--- config.mk ---
export PLATFORM = ihp-sg13g2
export DESIGN_NAME = taintcell_memx
export DESIGN_NICKNAME = d
export VERILOG_FILES = /design/src/rtl/pift_pkg.sv /design/src/rtl/taintcell_memx_sweep.sv /design/src/rtl/taintcell_memx.sv
export SDC_FILE = /design/constraint.sdc
export NUM_CORES = 1
export LEC_CHECK = 0
export ABC_AREA = 1
export BUFFER_PORTS_ARGS = -buffer_cell sg13g2_buf_2
export CAP_MARGIN = 10
export CORE_MARGIN = 35
export CORE_UTILIZATION = 50
export CTS_CLUSTER_SIZE = 8
export DETAILED_ROUTE_END_ITERATION = 8
export PLACE_DENSITY_LB_ADDON = 0.25
export SYNTH_ARGS = -nofsm -noshare
export SYNTH_HDL_FRONTEND = slang
export SYNTH_SLANG_ARGS = --single-unit
--- constraint.sdc ---
create_clock -name pos_clk -period 1 [get_ports pos_clk]
set_input_delay 0.1 -clock pos_clk [delete_from_list [all_inputs] [get_ports pos_clk]]
set_output_delay 0.1 -clock pos_clk [all_outputs]
set_load 0.02 [all_outputs]
--- src/rtl/pift_pkg.sv ---
// ============================================================================
// Module   : pift_pkg
// Brief    : Shared types and helpers for PIFT taint-tracking cells.
// Revision : 1.0 - initial release
// ============================================================================
`default_nettype none

package pift_pkg;

    typedef enum logic {
        SWEEP_IDLE = 1'b0,
        SWEEP_RUN  = 1'b1
    } pift_sweep_state_t;

    // True when addr falls inside [offset, offset+size).
    function automatic logic pift_addr_in_range(
        input logic [31:0] addr,
        input logic [31:0] offset,
        input logic [31:0] size
    );
        return (addr >= offset) && ((addr - offset) < size);
    endfunction

endpackage

`default_nettype wire

--- src/rtl/taintcell_memx_sweep.sv ---
// ============================================================================
// Module   : taintcell_memx_sweep
// Brief    : Background clear sweeper; walks word indices 0..SIZE-1 once per request.
// Revision : 1.0 - initial release
// ============================================================================
`default_nettype none

module taintcell_memx_sweep #(
    parameter int SIZE  = 4,
    parameter int ABITS = 2
) (
    input  logic             pos_clk,
    input  logic             pos_arst,
    input  logic             clr_req,
    output logic             clr_busy,
    output logic             clr_stb,
    output logic [ABITS-1:0] clr_idx
);
    import pift_pkg::*;

    localparam logic [ABITS-1:0] c_last = ABITS'(SIZE - 1);
    localparam logic [ABITS-1:0] c_one  = ABITS'(1);

    pift_sweep_state_t r_state;
    pift_sweep_state_t w_state_nxt;
    logic [ABITS-1:0]  r_idx;
    logic [ABITS-1:0]  w_idx_nxt;

    always_ff @(posedge pos_clk or posedge pos_arst) begin
        if (pos_arst) begin
            r_state <= SWEEP_IDLE;
            r_idx   <= '0;
        end else begin
            r_state <= w_state_nxt;
            r_idx   <= w_idx_nxt;
        end
    end

    // A request seen while sweeping is simply dropped.
    always_comb begin
        w_state_nxt = r_state;
        w_idx_nxt   = r_idx;
        case (r_state)
            SWEEP_IDLE: begin
                if (clr_req) begin
                    w_state_nxt = SWEEP_RUN;
                    w_idx_nxt   = '0;
                end
            end
            SWEEP_RUN: begin
                w_idx_nxt = r_idx + c_one;
                if (r_idx == c_last) begin
                    w_state_nxt = SWEEP_IDLE;
                    w_idx_nxt   = '0;
                end
            end
        endcase
    end

    assign clr_busy = (r_state == SWEEP_RUN);
    assign clr_stb  = (r_state == SWEEP_RUN);
    assign clr_idx  = r_idx;

endmodule

`default_nettype wire

--- src/rtl/taintcell_memx.sv ---
// ============================================================================
// Module   : taintcell_memx
// Brief    : Multi-port shadow-taint memory with sweeper, transparency and
//            optional tainted-word counter (enabled by PIFT_TAINT_SUM_EN).
// Revision : 1.0 - initial release
// ============================================================================
`default_nettype none

module taintcell_memx #(
    parameter int                     SIZE           = 4,
    parameter int                     OFFSET         = 0,
    parameter int                     ABITS          = 2,
    parameter int                     WIDTH          = 8,
    parameter int                     RD_PORTS       = 1,
    parameter int                     WR_PORTS       = 1,
    parameter logic [RD_PORTS-1:0]    RD_TRANSPARENT = '0
) (
    input  logic                          pos_clk,
    input  logic                          pos_arst,
    input  logic [RD_PORTS-1:0]           rd_en,
    input  logic [RD_PORTS-1:0]           rd_en_taint,
    input  logic [RD_PORTS*ABITS-1:0]     rd_addr,
    input  logic [RD_PORTS*ABITS-1:0]     rd_addr_taint,
    output logic [RD_PORTS*WIDTH-1:0]     rd_data_taint,
    input  logic [WR_PORTS*WIDTH-1:0]     wr_en,
    input  logic [WR_PORTS*WIDTH-1:0]     wr_en_taint,
    input  logic [WR_PORTS*ABITS-1:0]     wr_addr,
    input  logic [WR_PORTS*ABITS-1:0]     wr_addr_taint,
    input  logic [WR_PORTS*WIDTH-1:0]     wr_data_taint,
    input  logic                          clr_req,
    output logic                          clr_busy,
    output logic [ABITS:0]                taint_sum
);
    import pift_pkg::*;

    // Array spans the full address space so every ABITS index is legal;
    // words at or beyond SIZE are never written.
    localparam int c_depth = 1 << ABITS;

    logic [WIDTH-1:0] r_mem     [c_depth];
    logic [WIDTH-1:0] w_mem_nxt [c_depth];
    logic [WIDTH-1:0] w_wr_mask [c_depth];
    logic             w_clr_stb;
    logic [ABITS-1:0] w_clr_idx;

    taintcell_memx_sweep #(
        .SIZE  (SIZE),
        .ABITS (ABITS)
    ) u_sweep (
        .pos_clk  (pos_clk),
        .pos_arst (pos_arst),
        .clr_req  (clr_req),
        .clr_busy (clr_busy),
        .clr_stb  (w_clr_stb),
        .clr_idx  (w_clr_idx)
    );

    // Sweep clear first, then ports in ascending order so the highest port wins.
    always_comb begin
        logic [ABITS-1:0] v_idx;
        logic             v_addr_t;
        w_mem_nxt = r_mem;
        for (int w = 0; w < c_depth; w++) begin
            w_wr_mask[w] = '0;
        end
        v_idx    = '0;
        v_addr_t = 1'b0;
        if (w_clr_stb) begin
            w_mem_nxt[w_clr_idx] = '0;
        end
        for (int p = 0; p < WR_PORTS; p++) begin
            v_idx    = wr_addr[p*ABITS +: ABITS] - ABITS'(OFFSET);
            v_addr_t = |wr_addr_taint[p*ABITS +: ABITS];
            if (pift_addr_in_range(32'(wr_addr[p*ABITS +: ABITS]), 32'(OFFSET), 32'(SIZE))) begin
                for (int j = 0; j < WIDTH; j++) begin
                    if (wr_en[p*WIDTH+j]) begin
                        w_mem_nxt[v_idx][j] = wr_data_taint[p*WIDTH+j] | v_addr_t
                                            | wr_en_taint[p*WIDTH+j];
                        w_wr_mask[v_idx][j] = 1'b1;
                    end else if (wr_en_taint[p*WIDTH+j]) begin
                        w_mem_nxt[v_idx][j] = 1'b1;
                        w_wr_mask[v_idx][j] = 1'b1;
                    end
                end
            end
        end
    end

    always_ff @(posedge pos_clk or posedge pos_arst) begin
        if (pos_arst) begin
            for (int w = 0; w < c_depth; w++) begin
                r_mem[w] <= '0;
            end
        end else begin
            for (int w = 0; w < c_depth; w++) begin
                r_mem[w] <= w_mem_nxt[w];
            end
        end
    end

    for (genvar i = 0; i < RD_PORTS; i++) begin : g_rd
        localparam logic [WIDTH-1:0] c_tmask = {WIDTH{RD_TRANSPARENT[i]}};

        logic [ABITS-1:0] w_idx;
        logic             w_in_range;
        logic [WIDTH-1:0] w_bypass;
        logic [WIDTH-1:0] w_word;
        logic [WIDTH-1:0] w_nxt;
        logic [WIDTH-1:0] r_data;

        assign w_idx      = rd_addr[i*ABITS +: ABITS] - ABITS'(OFFSET);
        assign w_in_range = pift_addr_in_range(32'(rd_addr[i*ABITS +: ABITS]), 32'(OFFSET), 32'(SIZE));
        assign w_bypass   = w_wr_mask[w_idx] & c_tmask;
        assign w_word     = (r_mem[w_idx] & ~w_bypass) | (w_mem_nxt[w_idx] & w_bypass);

        always_comb begin
            w_nxt = r_data;
            if (rd_en_taint[i] || (rd_en[i] && !w_in_range)) begin
                w_nxt = '1;
            end else if (rd_en[i]) begin
                w_nxt = w_word | {WIDTH{|rd_addr_taint[i*ABITS +: ABITS]}};
            end
        end

        always_ff @(posedge pos_clk or posedge pos_arst) begin
            if (pos_arst) begin
                r_data <= '0;
            end else begin
                r_data <= w_nxt;
            end
        end

        assign rd_data_taint[i*WIDTH +: WIDTH] = r_data;
    end

`ifdef PIFT_TAINT_SUM_EN
    localparam logic [ABITS:0] c_sum_one = (ABITS+1)'(1);

    logic [c_depth-1:0] w_touched;
    logic [ABITS:0]     w_up;
    logic [ABITS:0]     w_dn;
    logic [ABITS:0]     r_sum;

    // Only swept or written words can change their tainted/clean status.
    always_comb begin
        w_up = '0;
        w_dn = '0;
        for (int w = 0; w < c_depth; w++) begin
            w_touched[w] = (w_clr_stb && (w_clr_idx == ABITS'(w))) || (|w_wr_mask[w]);
            if (w_touched[w]) begin
                if (!(|r_mem[w]) && (|w_mem_nxt[w])) begin
                    w_up = w_up + c_sum_one;
                end else if ((|r_mem[w]) && !(|w_mem_nxt[w])) begin
                    w_dn = w_dn + c_sum_one;
                end
            end
        end
    end

    always_ff @(posedge pos_clk or posedge pos_arst) begin
        if (pos_arst) begin
            r_sum <= '0;
        end else begin
            r_sum <= r_sum + w_up - w_dn;
        end
    end

    assign taint_sum = r_sum;
`else
    assign taint_sum = '0;
`endif

endmodule

`default_nettype wire

======== Yosys cells after proc, flatten, opt, wreduce, memory -nomap -nowiden ========
Cells that the tools add are included.
storage, ports and cells
  input port bits ......................... 37
  word-level logic and storage cells ...... 118
  output and inout port bits .............. 12
  register bits ........................... 43
operators by class
  add/subtract/negate cells ............... 1
  bitwise gates (word level) .............. 31
  reduce and logical (&&, ||, !) cells .... 8
  eq/ne operators ......................... 2
  mux-type cells .......................... 62
  magnitude comparators ................... 7
operators with widths
  cell                                                      count
  two-way mux 32 bit                                        25
  bitwise mux 32 bit                                        8
  bitwise OR 32 bit                                         8
  demux 8 bit (select 2 bit)                                9
  two-way mux 8 bit                                         6
  AND 32 bit                                                1
  inverter 32 bit                                           1
  binary-select mux 8 bit (select 2 bit)                    1
  bitwise OR 1 bit                                          16
  greater-or-equal comparator 3 bit, second input constant  3
  inverter 2 -> 3 bit                                       3
  bitwise OR 8 bit                                          1
  two-way mux 7 bit                                         1
  < comparator 2 x 3 -> 1 bit, second input constant        2
  < comparator 3 x 1 -> 1 bit, second input constant        2
  two-way mux 2 bit                                         3
  two-way mux 6 bit                                         1
  two-way mux 5 bit                                         1
  two-way mux 4 bit                                         1
  one-hot mux 2 bit (2 select lines)                        1
  OR reduction 2 bit                                        2
  logical AND 1 bit                                         3
  two-way mux 1 bit                                         3
  two-way mux 3 bit                                         1
  8 further kinds                                           8

======== Depth between registers and ports, before layout ========
  word-level depth ........................ 40
  gate-level depth with buffers ........... 8
  mapped depth without buffers ............ 6

======== Modules after synthesis ========
From an unflattened synthesis, not the netlist that was laid out.
unflattened totals
  cell total of the unflattened synthesis .. 315
  area, all modules ....................... 4360.6 um^2
by module, submodules not included
  module                sequential area each (um^2)  area an instance (um^2)  cells each  times used
  taintcell_memx        1959.6                       4108.4                   299         1
  taintcell_memx_sweep  147.0                        252.2                    16          1

======== Least setup slack after synthesis ========
Ideal clock, no wire load.
  path kind ............................... reg2reg
  start point ............................. register u_sweep.r_state (netlist: u_sweep.clr_busy)
  end point ............................... register r_mem[10] (netlist bit)
  arrival time ............................ 0.666 ns
  required time ........................... 0.880 ns
  setup slack ............................. 0.214 ns
  stages on the path, launching flop included .. 6
  setup time .............................. 0.120 ns
  clock period less this slack ............ 0.786 ns
  path through ............................ dfrbpq_1 > inv_1 > nor2_1 > nand2_2 > a22oi_1 > nor2_1
RTL lines
  what                             line                        text
  from (decl)                      taintcell_memx_sweep.sv:24  pift_sweep_state_t r_state;
  from (signal assigned)           taintcell_memx_sweep.sv:34  r_state <= w_state_nxt;
  to (signal, indexed assignment)  taintcell_memx.sv:96        r_mem[w] <= w_mem_nxt[w];
  to (decl)                        taintcell_memx.sv:40        logic [WIDTH-1:0] r_mem [c_depth];

==> qor.yml <==
clocking:
  cts_max_path_buffers: 2
  numCtsBuffers: 9
  clkLatencyLatePin_ns: 0.23
  worst_setup_hold_path_clk_slew_ns: 0.04
  post_cts.repair.setup_buffers: 0
  root_buffer: "sg13g2_buf_4"
  cts_tree: "built"
  htree_levels: 3
  clkSinkCount: 43
critical_path:
  cp.required_ns: 1.11
  arrival_ns: 0.95
  crit_path_top_delay_cell: "sg13g2_dfrbpq_1"
  cp_slowest_stage_delay_ns: 0.21
  crit_path_end_kind: "flip-flop"
  crit_chain: "inv_1 > nand3_1 > buf_1 > a22oi_1 > nor2_1"
  setup.worst_path.class: "reg -> reg"
  rr_worst_depth: 5
  critical_path.n_buffers_inverters: 2
  cp_max_fo: 8
  setup.worst_path.start_class: "flip-flop"
  top_cell_family_by_delay_on_the_critical_path: "buffers and inverters"
  cp_num_cells: 5
synthesis:
  synthDistinctLibCells: 18
  yosysTopAreaCellShare_pct: 49.02
  yosysTopAreaCell: "sg13g2_dfrbpq_1"
  yosysWarnings: 1
  syn_inst: 306
  synth.cell_area_um2: 4298
  yosys_register_bits: 43
  synth_sequential_area_ratio_pct: 49.02
  yosys-top-cells-area: "sg13g2_dfrbpq_1 (49%), sg13g2_nor2_1 (13%), sg13g2_a22oi_1 (8.1%)"
  synth_area_per_cell_um2: 14.05
detailed_routing:
  detailedRoute.firstPassIterationCount: 4
  totalWireLength_um: 8906
  routed-via-count: 2119
  mean_routed_wirelength_per_cell_um: 23.44
  metal4_wl_post_dr_um: 108
  via_per_instance_ratio: 5.576
  metal3_wire_length_um: 4769
  remaining_drc_errors: 0
  dr.first_iter.drc_count: 79
  metal2Wirelength_um: 4014
  antenna_left: 0
sta:
  max_slew_margin_pct: 87.74
  fin_setup_tns_ns: 0
  timing.final.hold_violations: 0
  tightestPinTransition_ns: 0.3074
  max_fanout_violation_count: 0
  final-setup-viol-count: 0
  timing.fmax_mhz: 1193
  final_max_slew_viol_count: 0
  setup_repair_after_global_routing_missed_its_margin: "false"
  period_minus_slack_ns: 0.8385
  finalCritPeriodShare_pct: 83.85
  finClkSkew_ns: 0.004810
layout:
  final_cell_count_no_fill: 380
  synthToLayoutAreaGrowth_pct: 15.03
  seqCellArea_um2: 2107
  drive_gt1_share_pct: 17.63
  layout.nets: 414
  multi_input_area_um2: 1900
  diodes: 0
  fillerInstances: 449
global_route:
  grt_max_degree: 9
  grt.overflow.total: 0
  globalRouteTotalUtil_pct: 4.566
  grt_pass1_wl_um: 13430
  antenna_violations_before_repair: 0
  first_global_vias: 2146
die:
  die_w_um: 162.7
  row_count: 23
  design.portCount: 49
  design.die.area_um2: 26480
  placeableCoreArea_um2: 8054
  initial_utilization_pct: 53.37
  nWellTaps: 0
  die_y_um: 162.7
run_status:
  outcome: "finished, final reports clean"
hold_path:
  min_path_cells: 3
  hold_class: "in -> reg"
job:
  cap_violations: 0
placed_design:
  finalWeightedCongestion: 0.5253
  dp_cells: 366
  dp_hpwl_um: 7351
  place.port_buffers: 45
power_and_ir_drop:
  p_total_mw: 5.383
  p_per_area_nw_per_um2: 1089
  p_switching_mw: 1.258
  ir_drop_uv: 10670
  p_leak_nw: 215.5
  clockPowerShare_pct: 13.6
  power_frac_comb_pct: 21.2
  netSwitchingFraction_pct: 23.37
  sequentialPowerShare_pct: 65.2
  power_report.internal_total_mw: 4.125
final cells by class:
type / instances / area share [%]
clock buffer: 9 / 2.642
clock inverter: 5 / 0.5505
inverter: 35 / 4.000
multi-input combinational: 219 / 38.42
sequential: 43 / 42.61
tie: 3 / 0.4404
timing repair buffer: 66 / 11.34
synthesized netlist by cell type:
master and instances:
sg13g2_buf_1 5, sg13g2_tielo 1, sg13g2_a22oi_1 32, sg13g2_inv_2 3, sg13g2_nand2b_1 33, sg13g2_nor2b_1 25, sg13g2_dfrbpq_1 43, sg13g2_nor2_2 4
sg13g2_buf_8 2, sg13g2_buf_2 1, sg13g2_nand3_1 11, sg13g2_nand2_1 25, sg13g2_inv_1 32, sg13g2_nor2_1 76, sg13g2_nand4_1 8, sg13g2_a21o_1 1
sg13g2_nand2_2 3, sg13g2_nor2b_2 1
power by group through the flow:
| stage | registers [mW] | clock network, mW | logic [mW] |
|---|---|---|---|
| global route | 3.57 | 0.816 | 1.27 |
| global placement | 3.53 | 0 | 1.08 |
| CTS | 3.52 | 0.750 | 1.12 |
| finish | 3.51 | 0.730 | 1.14 |
| detailed placement | 3.54 | 0 | 1.12 |
| floorplan | 3.43 | 0 | 0.857 |
worst reg2reg max path, stage by stage (launching register included):
cell and delay [ns]:
sg13g2_dfrbpq_1 0.21, sg13g2_inv_1 0.07, sg13g2_nand3_1 0.10, sg13g2_buf_1 0.17, sg13g2_a22oi_1 0.12, sg13g2_nor2_1 0.06
registers in the layout, summed over array words and instances, names as in the netlist:
register,count
r_mem,32
rd_data_taint,8
u_sweep.clr_busy,1
u_sweep.clr_idx,2
repair_timing:
action,in CTS,in global routing
endpoints found under the setup margin,0,3
gates resized for setup,0,1
hold buffers,0,0
endpoints found under the hold margin,0,0
per-stage QoR:
step | util, % | area (um^2) | setup WS [ns] | hold WS, ns
3_3_place_gp | 59.38 | 4783 | 0.1667 | 0.3033
2_1_floorplan | - | 4315 | 0.2137 | 0.2375
6_report | 61.39 | 4944 | 0.1615 | 0.09128
3_5_place_dp | 59.38 | 4783 | 0.1283 | 0.3110
5_1_grt | 61.39 | 4944 | 0.05969 | 0.08896
4_1_cts | 61.34 | 4941 | 0.1089 | 0.08887
logic make-up (layout without fill, tap and decap cells):
| family | Yosys count | in the layout | share of synthesized area (%) |
|---|---|---|---|
| and+or+nand+nor | 186 | 186 | 35.72 |
| DFF | 43 | 43 | 49.02 |
| buffers and inverters | 43 | 115 | 6.714 |
| AOI/OAI and AO/OA | 33 | 33 | 8.374 |
| other | 1 | 3 | 0.1689 |
layer usage:
metal,track usage [%],part of all wire (%)
Metal5,0,0.15
Metal4,0,1.2
Metal3,8.902,54
Metal2,9.356,45
worst paths after layout:
| kind | from | end | slack (ns) |
|---|---|---|---|
| max | u_sweep.clr_idx[1] | r_mem[17] | 0.16 |
| min in group asynchronous | pos_arst | r_mem[4] | 0.16 |
| max reg2reg | u_sweep.clr_idx[1] | r_mem[17] | 0.16 |
| max in group asynchronous | pos_arst | r_mem[26] | 0.55 |
| min | clr_req | u_sweep.clr_busy | 0.09 |
| min reg2reg | r_mem[30] | r_mem[30] | 0.33 |
placed cells by master (no fill, tap or decap):
master,synthesis,final
sg13g2_nor2b_1,25,25
sg13g2_buf_2,1,45
sg13g2_a21o_1,1,1
sg13g2_tielo,1,3
sg13g2_nand2b_1,33,33
sg13g2_nand2_1,25,25
sg13g2_nand2_2,3,3
sg13g2_inv_2,3,4
sg13g2_nor2b_2,1,1
sg13g2_nand3_1,11,11
sg13g2_buf_4,0,9
sg13g2_nor2_1,76,75
sg13g2_dfrbpq_1,43,43
sg13g2_buf_1,5,21
sg13g2_inv_1,32,36
sg13g2_nand4_1,8,8
sg13g2_a22oi_1,32,32
sg13g2_nor2_2,4,5
Note: power is estimated with default switching activity, not from simulation.
